--- src/rtl/qdiv_pipe_hs.sv ---
// Signed Q(WIDTH-FRAC).FRAC restoring divider, one quotient bit per clock, valid/ready on both sides.
// Define QDIV_ROUND_EN to compute one extra quotient bit and round half away from zero.
//
// state  | meaning
// IDLE   | in_ready high, waiting for operands
// DIVIDE | ITER restoring iterations, one per clock
// FIX    | sign correction, saturation, flag update
// HOLD   | out_valid high until out_ready
module qdiv_pipe_hs #(
   parameter int WIDTH = 32,
   parameter int FRAC  = 8
) (
   input  logic             clk,
   input  logic             reset_n,
   input  logic             in_valid,
   output logic             in_ready,
   input  logic [WIDTH-1:0] dividend,
   input  logic [WIDTH-1:0] divisor,
   output logic             out_valid,
   input  logic             out_ready,
   output logic [WIDTH-1:0] quotient,
   output logic             div_by_zero,
   output logic             overflow
);

   localparam int NW = WIDTH + FRAC;
`ifdef QDIV_ROUND_EN
   localparam int ITER = NW + 1;
`else
   localparam int ITER = NW;
`endif
   localparam int CW = $clog2(ITER + 1);

   localparam logic [WIDTH-1:0] MAXV   = {1'b0, {(WIDTH-1){1'b1}}};
   localparam logic [WIDTH-1:0] MINV   = {1'b1, {(WIDTH-1){1'b0}}};
   localparam logic [NW:0]      MAXPOS = {{(FRAC+1){1'b0}}, MAXV};
   localparam logic [NW:0]      MAXNEG = {{(FRAC+1){1'b0}}, MINV};

   typedef enum logic [1:0] {IDLE, DIVIDE, FIX, HOLD} state_t;

   state_t           state_q, state_d;
   logic [CW-1:0]    cnt_q, cnt_d;
   logic [ITER-1:0]  num_q, num_d;
   logic [WIDTH:0]   rem_q, rem_d;
   logic [WIDTH-1:0] dvs_q, dvs_d;
   logic             sign_q, sign_d;
   logic             neg_q, neg_d;
   logic             zdiv_q, zdiv_d;
   logic             in_ready_q, in_ready_d;
   logic             out_valid_q, out_valid_d;
   logic [WIDTH-1:0] quo_q, quo_d;
   logic             dbz_q, dbz_d;
   logic             ovf_q, ovf_d;

   logic [WIDTH-1:0] a_mag, b_mag;
   logic [WIDTH:0]   trial;
   logic             ge;
   logic [NW:0]      qr;

   always_comb begin
      a_mag = dividend[WIDTH-1] ? -dividend : dividend;
      b_mag = divisor[WIDTH-1]  ? -divisor  : divisor;
      trial = {rem_q[WIDTH-1:0], num_q[ITER-1]};
      ge    = rem_q[WIDTH] | (trial >= {1'b0, dvs_q});
`ifdef QDIV_ROUND_EN
      // LSB of num_q is the extra half-LSB bit; adding it rounds the magnitude
      qr    = {1'b0, num_q[ITER-1:1]} + {{NW{1'b0}}, num_q[0]};
`else
      qr    = {1'b0, num_q};
`endif
   end

   always_comb begin
      state_d     = state_q;
      cnt_d       = cnt_q;
      num_d       = num_q;
      rem_d       = rem_q;
      dvs_d       = dvs_q;
      sign_d      = sign_q;
      neg_d       = neg_q;
      zdiv_d      = zdiv_q;
      in_ready_d  = in_ready_q;
      out_valid_d = out_valid_q;
      quo_d       = quo_q;
      dbz_d       = dbz_q;
      ovf_d       = ovf_q;
      case (state_q)
         IDLE: begin
            if (in_valid) begin
               sign_d     = dividend[WIDTH-1] ^ divisor[WIDTH-1];
               neg_d      = dividend[WIDTH-1];
               zdiv_d     = (divisor == '0);
               dvs_d      = b_mag;
               num_d      = ITER'(a_mag) << (ITER - WIDTH);
               rem_d      = '0;
               cnt_d      = CW'(ITER);
               in_ready_d = 1'b0;
               state_d    = DIVIDE;
            end
         end
         DIVIDE: begin
            // num_q shifts numerator bits out the top and quotient bits in at the bottom
            rem_d = ge ? (trial - {1'b0, dvs_q}) : trial;
            num_d = {num_q[ITER-2:0], ge};
            cnt_d = cnt_q - 1'b1;
            if (cnt_q == CW'(1)) state_d = FIX;
         end
         FIX: begin
            if (zdiv_q) begin
               quo_d = neg_q ? MINV : MAXV;
               dbz_d = 1'b1;
               ovf_d = 1'b0;
            end else begin
               dbz_d = 1'b0;
               if (!sign_q && (qr > MAXPOS)) begin
                  quo_d = MAXV;
                  ovf_d = 1'b1;
               end else if (sign_q && (qr > MAXNEG)) begin
                  quo_d = MINV;
                  ovf_d = 1'b1;
               end else begin
                  quo_d = sign_q ? -qr[WIDTH-1:0] : qr[WIDTH-1:0];
                  ovf_d = 1'b0;
               end
            end
            out_valid_d = 1'b1;
            state_d     = HOLD;
         end
         HOLD: begin
            if (out_ready) begin
               out_valid_d = 1'b0;
               in_ready_d  = 1'b1;
               state_d     = IDLE;
            end
         end
         default: state_d = IDLE;
      endcase
   end

   always_ff @(posedge clk) begin
      if (!reset_n) begin
         state_q     <= IDLE;
         cnt_q       <= '0;
         num_q       <= '0;
         rem_q       <= '0;
         dvs_q       <= '0;
         sign_q      <= 1'b0;
         neg_q       <= 1'b0;
         zdiv_q      <= 1'b0;
         in_ready_q  <= 1'b1;
         out_valid_q <= 1'b0;
         quo_q       <= '0;
         dbz_q       <= 1'b0;
         ovf_q       <= 1'b0;
      end else begin
         state_q     <= state_d;
         cnt_q       <= cnt_d;
         num_q       <= num_d;
         rem_q       <= rem_d;
         dvs_q       <= dvs_d;
         sign_q      <= sign_d;
         neg_q       <= neg_d;
         zdiv_q      <= zdiv_d;
         in_ready_q  <= in_ready_d;
         out_valid_q <= out_valid_d;
         quo_q       <= quo_d;
         dbz_q       <= dbz_d;
         ovf_q       <= ovf_d;
      end
   end

   assign in_ready    = in_ready_q;
   assign out_valid   = out_valid_q;
   assign quotient    = quo_q;
   assign div_by_zero = dbz_q;
   assign overflow    = ovf_q;

endmodule

--- config.mk ---
export PLATFORM = asap7
export DESIGN_NAME = qdiv_pipe_hs
export DESIGN_NICKNAME = d
export VERILOG_FILES = /design/src/rtl/qdiv_pipe_hs.sv
export SDC_FILE = /design/constraint.sdc
export NUM_CORES = 1
export LEC_CHECK = 0
export ABC_AREA = 1
export CAP_MARGIN = 10
export CORE_MARGIN = 1
export CORE_UTILIZATION = 55
export CORNER = BC
export DETAILED_ROUTE_END_ITERATION = 16
export DONT_BUFFER_PORTS = 1
export MAX_ROUTING_LAYER = M5
export PLACE_DENSITY = 0.73
export REMOVE_ABC_BUFFERS = 1
export SKIP_CTS_REPAIR_TIMING = 1
export SLEW_MARGIN = 20
export SYNTH_ARGS = -nofsm -noshare
export SYNTH_HDL_FRONTEND = slang
export SYNTH_SLANG_ARGS = --single-unit
--- constraint.sdc ---
# times in ps, capacitances in fF
create_clock -name clk -period 790 [get_ports clk]
set_input_delay 0 -clock clk [delete_from_list [all_inputs] [get_ports clk]]
set_output_delay 0 -clock clk [all_outputs]
set_load 2 [all_outputs]
==> metrics.md, run 1 <==
| Metric | Value |
|---|---|
| Overflow after GRT | `0` |
| Width of the die | `20.6 um` |
| P_leak | `145 nW` |
| Flop-to-flop setup slack | `337 ps` |
| Pwr/cell area | `11,400 nW/um2` |
| Post-route non-filler standard cell count | `2,013` |
| Place WS | `344 ps` |
| Max-slew headroom | `0.296` |
| Reg-to-Reg End | `rem_q[18]` |
| Ratio of cells with drive above 1 in the final layout | `0.366` |
| Worst EP arrival | `502 ps` |
| M2 Wirelength | `1580 um` |
| Crit path launch type | `flop` |
| Clock Skew | `6.57 ps` |
| Critical path type | `reg2reg` |
| Via count | `14,476` |
| Top_reg_cell synth | `DFFHQNx1` |
| Mapped Cells | `1,627` |
| Worst setup EP type | `flop` |
| PortBufs | `0` |
| Yosys top cell area share | `0.234` |
| Max_cap viols | `0` |
| Crit path required time | `840 ps` |
| Cts bufs inserted | `17` |
| Hold Crit Class | `in2reg` |
| Via-per-instance ratio | `7.19` |
| Largest area contributor in the netlist | `DFFHQNx1` |
| Clock Pin Slew Worst Setup and Hold Paths | `16 ps` |
| Slowest cell delay on critical path | `121 ps` |
| HP Start | `dividend[19]` |
| Synth top area cells | `DFFHQNx1, AOI21x1, XOR2x2` |
| Initial DRC count | `235` |
| Gr busiest metal | `M2` |
| Area growth syn-to-layout | `14.6%` |
| Library cells used by synthesis | `43` |
| Fin. max-slew vios | `0` |
| DRC | `0` |
| Die area | `423 um2` |
| GRT Total Usage | `0.141` |
| Post-Place Cells | `1,692` |
| Setup TNS | `0 ps` |
| Root buffer cell | `BUFx4` |
| Starting density of the core | `0.557` |
| M4 usage | `0.0244` |
| WHS | `2.09 ps` |
| Seq cells post-synth | `152` |
| Std cell rows | `68` |
| H-tree level count | `4` |
| Setup Viol. Count Final | `0` |
| First-pass GRT wire length | `6030 um` |
| Ys async rst share | `0` |
| Final min period | `453 ps` |
| Fin. Hold Viols | `0` |
| WHS Endpoint | `num_q[39]` |
| Worst-path cell chain | `INVx1, NOR2x1, BUFx3, INVx2, BUFx3, AOI21x1, OAI21x1, AOI21x1` |
| Filler Cell Count | `1,704` |
| Worst Tran Pin Value | `225 ps` |
| IO Count | `104` |
| Fin nets | `1,933` |
| Tcrit/Tclk final | `0.573` |
| RD Place Congestion | `0.673` |
| Reg2Reg Depth | `8` |
| Core area | `340 um2` |
| Antenna fix cells | `0` |
| Vias in the first global route | `12,204` |
| Seq/Total Area, Yosys | `0.234` |
| Depth of the worst hold-timing path | `6` |
| Final Worst Setup Slack | `337 ps` |
| Clock insertion delay at the later pin of the skew report | `66 ps` |
| Total Wirelength | `4050 um` |
| F_max | `2210 MHz` |
| M3 WL | `2000 um` |
| Avg Inst Size Synth | `0.116 um2` |
| Max clock buf depth | `2` |
| Antenna Nets Post-Route | `0` |
| Status | `completed` |
| TritonCTS clock tree | `built` |
| Worst ir drop on vdd | `7.72 mV` |
| Post-layout util | `0.639` |
| Per-cell routed wire length | `2.01 um` |
| GRT M3 Usage | `0.212` |
| Unrepaired setup endpoints after global routing | `no` |
| HPWL after detailed placement | `2790 um` |
| Mapped cell area | `190 um2` |
| CP max FO | `37` |
| Ys Warns | `1` |
| Largest net degree at the start of global routing | `57` |
| Grt M2 use | `0.263` |
| M4 wire len | `362 um` |
| Die H | `20.6 um` |
| Slowest CP cell | `DFFHQNx1` |
| Reg2reg start | `state_q[1]` |
| Clock Sinks | `152` |
| Drt first pass iters | `4` |
[routing by layer]
layer	part of all wire	vias to the layer above
M6	0	0
M2	0.39	7861
M3	0.49	761
M1	-	5754
M7	0	-
M4	0.089	100
M5	0.026	0
[registers in the layout, indices dropped and copies added (netlist names)]
register     flops
cnt_q            6
div_by_zero      1
dvs_q           32
in_ready         1
neg_q            1
num_q           40
out_valid        1
overflow         1
quotient        32
rem_q           33
sign_q           1
state_q          2
zdiv_q           1
[layout by cell type (no fill, tap or decap), types with 3 or more instances in the layout]
cell	n
XOR2x1	4
INVx2	10
XOR2x2	92
AND3x1	21
NOR3x1	12
AOI21x1	198
NAND3x1	13
BUFx3	7
AO21x1	139
INVx1	220
OA211x2	9
OA21x2	98
NAND2x2	6
BUFx2	289
NOR2x2	4
OR2x2	11
XNOR2x1	15
OAI21x1	120
OR5x1	4
NAND2x1	137
NAND3x2	3
AND4x1	9
BUFx10	16
AO32x1	10
AOI22x1	5
XNOR2x2	29
NOR2x1	110
DFFHQNx1	152
OR4x1	15
AND2x2	81
AND2x4	7
CKINVDCx6p67	4
[worst max path at each step]
stage	startpoint	to
floorplan	state_q[1]	num_q[10]
global placement	state_q[1]	quotient[3]
detailed placement	state_q[1]	quotient[11]
CTS	state_q[1]	rem_q[18]
global route	state_q[1]	rem_q[18]
finish	state_q[1]	rem_q[18]
[logic make-up after synthesis]
kind of cell    Yosys count  synth area share
simple gates            439             0.225
flops                   152             0.234
buf+inv                 312            0.0885
compound gates          582             0.331
fa+ha+maj                 2           0.00177
xor+xnor                140             0.120
[layout make-up]
| cell class | count | area [um2] | share of cell area |
|---|---|---|---|
| flip-flops and latches | 152 | 44.3 | 0.204 |
| repair buffers | 298 | 22.3 | 0.103 |
| inverters | 232 | 10.4 | 0.0477 |
| well taps | 136 | 3.97 | 0.0183 |
| clock buffers | 19 | 4.24 | 0.0195 |
| clock inverters | 13 | 3.44 | 0.0158 |
| multi-input cells | 1163 | 129 | 0.592 |
[power by group]
group          total [mW]  switching, mW  internal [mW]
clock               0.321          0.150          0.171
sequential          0.462         0.0736          0.389
combinational        1.70          0.959          0.743
total                2.49           1.18           1.30
[synthesized netlist by cell type (21+ instances only)]
| cell type | n |
|---|---|
| NAND2x1 | 137 |
| XOR2x2 | 92 |
| OAI21x1 | 120 |
| XNOR2x2 | 29 |
| AND3x1 | 21 |
| AND2x2 | 81 |
| INVx1 | 222 |
| DFFHQNx1 | 152 |
| AOI21x1 | 198 |
| OA21x2 | 98 |
| BUFx2 | 69 |
| NOR2x1 | 110 |
| AO21x1 | 139 |
[critical path, delay by kind of cell, from the launching register on]
| family | cells | cell delay [ps] |
|---|---|---|
| buffers and inverters | 4 | 217 |
| DFF | 1 | 121 |
| AOI/OAI and AO/OA | 3 | 53 |
| and+or+nand+nor | 1 | 14 |
[through the flow]
step / area [um2] / total power, mW
CTS: 196 / 2.48
detailed placement: 188 / 2.16
finish: 217 / 2.49
floorplan: 183 / 1.68
global route: 217 / 2.51
global placement: 188 / 2.17
(Power assumes the default switching activity.)
==> run 2: changes to the inputs <==
ABC_AREA = 0   (was 1)
clock period = 440 ps   (was 790 ps; I/O delays follow)
==> run 2 against run 1 <==
Synthesized cell count shrank 17%. Final cell count is 15% lower. Die area shrank 10%. Clock power up 99%. Combinational power increased by 8%. Sequential power up 54%. Utilization is 0.38 points higher.
==> metrics.md, run 2 <==
| Metric | Value |
|---|---|
| Fin. max-slew vios | `0` |
| M2 Wirelength | `1410 um` |
| Internal power | `2.05 mW` |
| Vias in the first global route | `10,641` |
| First-pass GRT wire length | `5250 um` |
| Commonest cells after routing, fill and taps aside | `BUFx2, DFFHQNx1, AND2x2, INVx1, XNOR2x2` |
| Slowest CP cell | `DFFHQNx1` |
| Setup Viol. Count Final | `0` |
| Post-Place Cells | `1,397` |
| Setup TNS | `0 ps` |
| Total Wirelength | `3680 um` |
| Final min period | `357 ps` |
| Most common cell after layout, fill and taps aside | `BUFx2` |
| Place WS | `91.5 ps` |
| Antenna fix cells | `0` |
| Net Sw Frac | `0.354` |
| Max clock buf depth | `2` |
| Seq pwr share | `0.224` |
| Overflow after GRT | `0` |
| Cts bufs inserted | `17` |
| CP max FO | `27` |
| Hold Crit Class | `in2reg` |
| Avg Inst Size Synth | `0.125 um2` |
| Tcrit/Tclk final | `0.811` |
| TritonCTS clock tree | `built` |
| F_max | `2800 MHz` |
| Width of the die | `19.5 um` |
| H-tree level count | `4` |
| Clock Pin Slew Worst Setup and Hold Paths | `14 ps` |
| Worst EP arrival | `404 ps` |
| Gate power share | `0.575` |
| Mapped cell area | `168 um2` |
| Ys Warns | `1` |
| Mapped Cells | `1,344` |
| Largest area contributor in the netlist | `DFFHQNx1` |
| Largest net degree at the start of global routing | `99` |
| Worst ir drop on vdd | `7.50 mV` |
| M4 wire len | `341 um` |
| Area growth syn-to-layout | `15.2%` |
| Ratio of cells with drive above 1 in the final layout | `0.514` |
| IO Count | `104` |
| Top sig layer | `M5` |
| Commonest cells post-synth | `DFFHQNx1, AND2x2, INVx1` |
| Crit path required time | `488 ps` |
| Antenna Nets Post-Route | `0` |
| Clk pwr share | `0.201` |
| Per-cell routed wire length | `2.16 um` |
| Die H | `19.5 um` |
| Most frequent cell after synthesis | `DFFHQNx1` |
| Seq/Total Area, Yosys | `0.264` |
| RD Place Congestion | `0.633` |
| Unrepaired setup endpoints after global routing | `no` |
| Post-route non-filler standard cell count | `1,701` |
| Max reg flops | `40` |
| Biggest register | `num_q` |
| Clock insertion delay at the later pin of the skew report | `65 ps` |
| CP bufs+invs | `1` |
| Via-per-instance ratio | `7.85` |
| Die area | `379 um2` |
| Max_cap viols | `0` |
| DRC | `0` |
| Fin nets | `1,629` |
| Starting density of the core | `0.558` |
| Core area | `300 um2` |
| Max-slew headroom | `0.349` |
| Top flop regs | `num_q x40, rem_q x33` |
| Clock Skew | `5.02 ps` |
| Slowest cell delay on critical path | `53 ps` |
| Drt first pass iters | `4` |
| Fin. Hold Viols | `0` |
| Worst setup EP type | `flop` |
| Worst-path cell chain | `AND2x2, FAx1, MAJx2, OA211x2, AO21x1, AO21x1, AND4x1, OR4x1, BUFx3, AND2x2, XNOR2x2, OAI22x1` |
| Clock Sinks | `152` |
| Std cell rows | `64` |
| Pwr/cell area | `16,400 nW/um2` |
| HPWL after detailed placement | `2350 um` |
| GRT Total Usage | `0.136` |
| Library cells used by synthesis | `36` |
| Via count | `13,357` |
| Critical path type | `reg2reg` |
| Worst Tran Pin Value | `208 ps` |
| Yosys top cell area share | `0.264` |
| NetSw | `1.12 mW` |
| M3 WL | `1830 um` |
| Root buffer cell | `BUFx4` |
| Final Worst Setup Slack | `83.3 ps` |
| PortBufs | `0` |
| Seq cells post-synth | `152` |
| Top_reg_cell synth | `DFFHQNx1` |
| Crit path launch type | `flop` |
| P_leak | `136 nW` |
| Initial DRC count | `354` |
| Delay-heaviest family, CP | `simple AND/OR/NAND/NOR gates` |
| Ys async rst share | `0` |
| Status | `completed` |
| Synth top area cells | `DFFHQNx1, XNOR2x2, AND2x2` |
run 2: power groups by stage:
stage / Clock (mW) / Sequential [mW] / Combinational [mW]
after detailed placement: 0 / 0.727 / 1.72
after global routing: 0.655 / 0.716 / 1.89
after global placement: 0 / 0.727 / 1.70
final: 0.638 / 0.711 / 1.83
after CTS: 0.639 / 0.711 / 1.72
after floorplan: 0 / 0.748 / 1.91
run 2: cell type report:
type / count / area, um2
Tap cell: 128 / 3.73
Fill cell: 1507 / 107
Multi-Input combinational cell: 986 / 112
Clock inverter: 6 / 1.04
Clock buffer: 26 / 6.09
Timing Repair Buffer: 281 / 20.7
Inverter: 122 / 5.35
Sequential cell: 152 / 44.3
run 2: path summary, 6_finish.rpt:
| check | from | to | slack [ps] | cells after the start |
|---|---|---|---|---|
| worst max register to register | num_q[39] | rem_q[7] | 83 | 12 |
| worst min register to register | rem_q[19] | rem_q[19] | 39 | 1 |
| worst min-delay path | divisor[26] | dvs_q[26] | 2 | 5 |
| worst max-delay path | num_q[39] | rem_q[7] | 83 | 12 |
run 2: worst reg2reg max path: stages, from the launching register on:
cell	delay, ps
DFFHQNx1	53
AND2x2	21
FAx1	19
MAJx2	26
OA211x2	25
AO21x1	23
AO21x1	29
AND4x1	21
OR4x1	30
BUFx3	31
AND2x2	34
XNOR2x2	19
OAI22x1	10
run 2: metal layers:
metal / up-vias / global-route usage
M1: 5201 / -
M2: 7288 / 0.250
M3: 762 / 0.209
M4: 106 / 0.0241
M5: 0 / 0.0227
M6: 0 / -
M7: - / -
run 2: per-stage QoR:
step / utilization / total power, mW / hold slack, ps / area (um2)
floorplan: - / 2.66 / -0.538 / 161
global placement: 0.553 / 2.43 / 8.83 / 166
detailed placement: 0.553 / 2.45 / 8.39 / 166
CTS: 0.576 / 3.07 / -62.9 / 173
global route: 0.643 / 3.27 / 0.183 / 193
finish: 0.643 / 3.17 / 1.70 / 193
run 2: kinds of logic (layout without fill, tap and decap cells):
| logic type | Yosys count | after routing | synth area share |
|---|---|---|---|
| buf+inv | 206 | 435 | 0.0684 |
| simple gates | 423 | 423 | 0.228 |
| fa+ha+maj | 24 | 24 | 0.0192 |
| flops | 152 | 152 | 0.264 |
| xor+xnor | 142 | 142 | 0.136 |
| compound gates | 397 | 397 | 0.284 |
==> run 3: changes to the inputs <==
PLACE_DENSITY = 0.76   (was 0.73)
clock period = 310 ps   (was 440 ps; I/O delays follow)
==> run 3 against run 2 <==
The run now ends with negative hold slack unresolved. Sequential power up 36%. Routed wire length up 6.6%. Sequential cell count unchanged. Maximum frequency up 16%. Die area unchanged. First-iteration DRC count down 20%. Sequential share of layout area down 1.1 points. Count of clock-buffer cells in the layout down 6. Non-clock buffer count up 118. Hold slack worse by 28 ps. Clock skew down 0.093 ps. Largest power group unchanged.
==> metrics.md, run 3 (synthesis gave the netlist of run 2 again) <==
| Metric | Value |
|---|---|
| Tcrit/Tclk final | `0.990` |
| M4 wire len | `452 um` |
| Fin. Hold Viols | `37` |
| Width of the die | `19.5 um` |
| WHS | `-26.2 ps` |
| Setup Viol. Count Final | `0` |
| Die H | `19.5 um` |
| Worst ir drop on vdd | `10.6 mV` |
| Top flop regs | `num_q x40, rem_q x33` |
| Via count | `13,996` |
| Hold Crit Class | `in2reg` |
| Via-per-instance ratio | `7.69` |
| Fin. max-slew vios | `0` |
| Post-route non-filler standard cell count | `1,819` |
| Total Wirelength | `3920 um` |
| Unrepaired setup endpoints after global routing | `yes` |
| Area growth syn-to-layout | `20.8%` |
| H-tree level count | `4` |
| Crit path launch type | `flop` |
| Clock insertion delay at the later pin of the skew report | `65 ps` |
| P_leak | `148 nW` |
| DRC | `0` |
| Crit path depth | `10` |
| Filler Cell Count | `1,408` |
| Clock Sinks | `152` |
| Max reg flops | `40` |
| Largest net degree at the start of global routing | `99` |
| Per-cell routed wire length | `2.15 um` |
| Max clock buf depth | `2` |
| Ratio of cells with drive above 1 in the final layout | `0.550` |
| Clock Skew | `4.92 ps` |
| M3 WL | `1940 um` |
| Critical path type | `reg2reg` |
| IO Count | `104` |
| Worst-path cell chain | `AND5x1, AND5x1, AND5x1, AND4x2, AND4x1, OR3x1, OAI21x1, AO21x1, AO221x1, AND2x2` |
| Clock Pin Slew Worst Setup and Hold Paths | `14 ps` |
| Failing checks | `negative hold slack` |
| Antenna fix cells | `0` |
| CP endpoint | `quotient[29]` |
| Starting density of the core | `0.558` |
| PortBufs | `0` |
| Setup TNS | `0 ps` |
| Crit path required time | `369 ps` |
| Delay-heaviest family, CP | `simple AND/OR/NAND/NOR gates` |
| Reg2reg start | `num_q[4]` |
| Commonest cells after routing, fill and taps aside | `BUFx2, DFFHQNx1, INVx1, AND2x2, XNOR2x2` |
| HPWL after detailed placement | `2500 um` |
| Reg2Reg Depth | `10` |
| Max-slew headroom | `0.452` |
| Register area | `44.3 um2` |
| CP most frequent cell | `AND5x1` |
| M2 Wirelength | `1430 um` |
| Worst Tran Pin Value | `175 ps` |
| Worst EP arrival | `366 ps` |
| CP startpoint | `num_q[4]` |
| Post-Place Cells | `1,478` |
| Antenna Nets Post-Route | `0` |
| Initial DRC count | `284` |
| Final instance area | `203 um2` |
| CP bufs+invs | `0` |
| Biggest register | `num_q` |
| Worst setup EP type | `flop` |
| Std cell rows | `64` |
| TritonCTS clock tree | `built` |
| Fin nets | `1,747` |
| Final min period | `307 ps` |
| CP max FO | `5` |
| Slowest cell delay on critical path | `42 ps` |
| Pwr/cell area | `23,000 nW/um2` |
| Cts bufs inserted | `17` |
| F_max | `3260 MHz` |
| GRT Total Usage | `0.140` |
| Status | `finished with violations` |
| Overflow after GRT | `0` |
| Die area | `379 um2` |
| Core area | `300 um2` |
| Flop-to-flop setup slack | `3 ps` |
| Root buffer cell | `BUFx4` |
| First-pass GRT wire length | `5410 um` |
| Multi-input logic area | `112 um2` |
| Vias in the first global route | `10,950` |
| Most common cell after layout, fill and taps aside | `BUFx2` |
| Reg-to-Reg End | `quotient[29]` |
| Placement Cell Area | `173 um2` |
| RD Place Congestion | `0.627` |
| Drt first pass iters | `6` |
| Slowest CP cell | `AND5x1` |
| Max_cap viols | `0` |
run 3: cell types whose count changed in the layout (fill, tap and decap cells not counted), moves of 2 or more:
| cell | before | now |
|---|---|---|
| BUFx3 | 9 | 87 |
| BUFx2 | 272 | 303 |
| BUFx6f | 0 | 6 |
| BUFx24 | 5 | 1 |
| INVx3 | 1 | 4 |
| AND2x2 | 123 | 121 |
| AND2x4 | 0 | 2 |
run 3: worst register-to-register path, stage delays in order (launching register included):
cell and delay, ps:
DFFHQNx1 40, AND5x1 40, AND5x1 39, AND5x1 43, AND4x2 37, AND4x1 27, OR3x1 16, OAI21x1 8
AO21x1 17, AO221x1 21, AND2x2 15
run 3: cell type report:
type                    count  area share
clock buffers              20      0.0211
clock inverters            12     0.00922
inverters                 122      0.0264
multi-input cells         986       0.553
flip-flops and latches    152       0.219
well taps                 128      0.0184
repair buffers            399       0.153
run 3: stage by stage:
stage | utilization | power, mW | setup WS [ps]
after floorplan | - | 3.14 | -97.6
after global placement | 0.577 | 3.61 | 3.83
after detailed placement | 0.577 | 3.63 | 0.334
after CTS | 0.597 | 4.39 | -1.28
after global routing | 0.674 | 4.78 | -8.06
final | 0.674 | 4.65 | 3.02
run 3: per-layer routing:
layer  GRT usage  up-vias  part of all wire
M1             -     5437                 -
M7             -        -                 0
M4        0.0297      104              0.12
M5        0.0246        0             0.024
M6             -        0                 0
M3         0.212      962              0.50
M2         0.256     7493              0.37
run 3: how the worst min path moves through the flow:
stage	end	start	depth (start not counted)	slack (ps)
6_report	rem_q[7]	reset_n	3	-26
5_1_grt	rem_q[7]	reset_n	3	-26
2_1_floorplan	rem_q[25]	reset_n	1	-0.5
3_3_place_gp	quotient[20]	reset_n	1	9
4_1_cts	quotient[16]	reset_n	1	-60
3_5_place_dp	quotient[20]	reset_n	1	9
run 3: where the power goes:
part | switching, mW | internal, mW | total [mW]
sequential | 0.0824 | 0.885 | 0.968
clock | 0.344 | 0.421 | 0.765
combinational | 1.26 | 1.66 | 2.92
total | 1.68 | 2.96 | 4.65
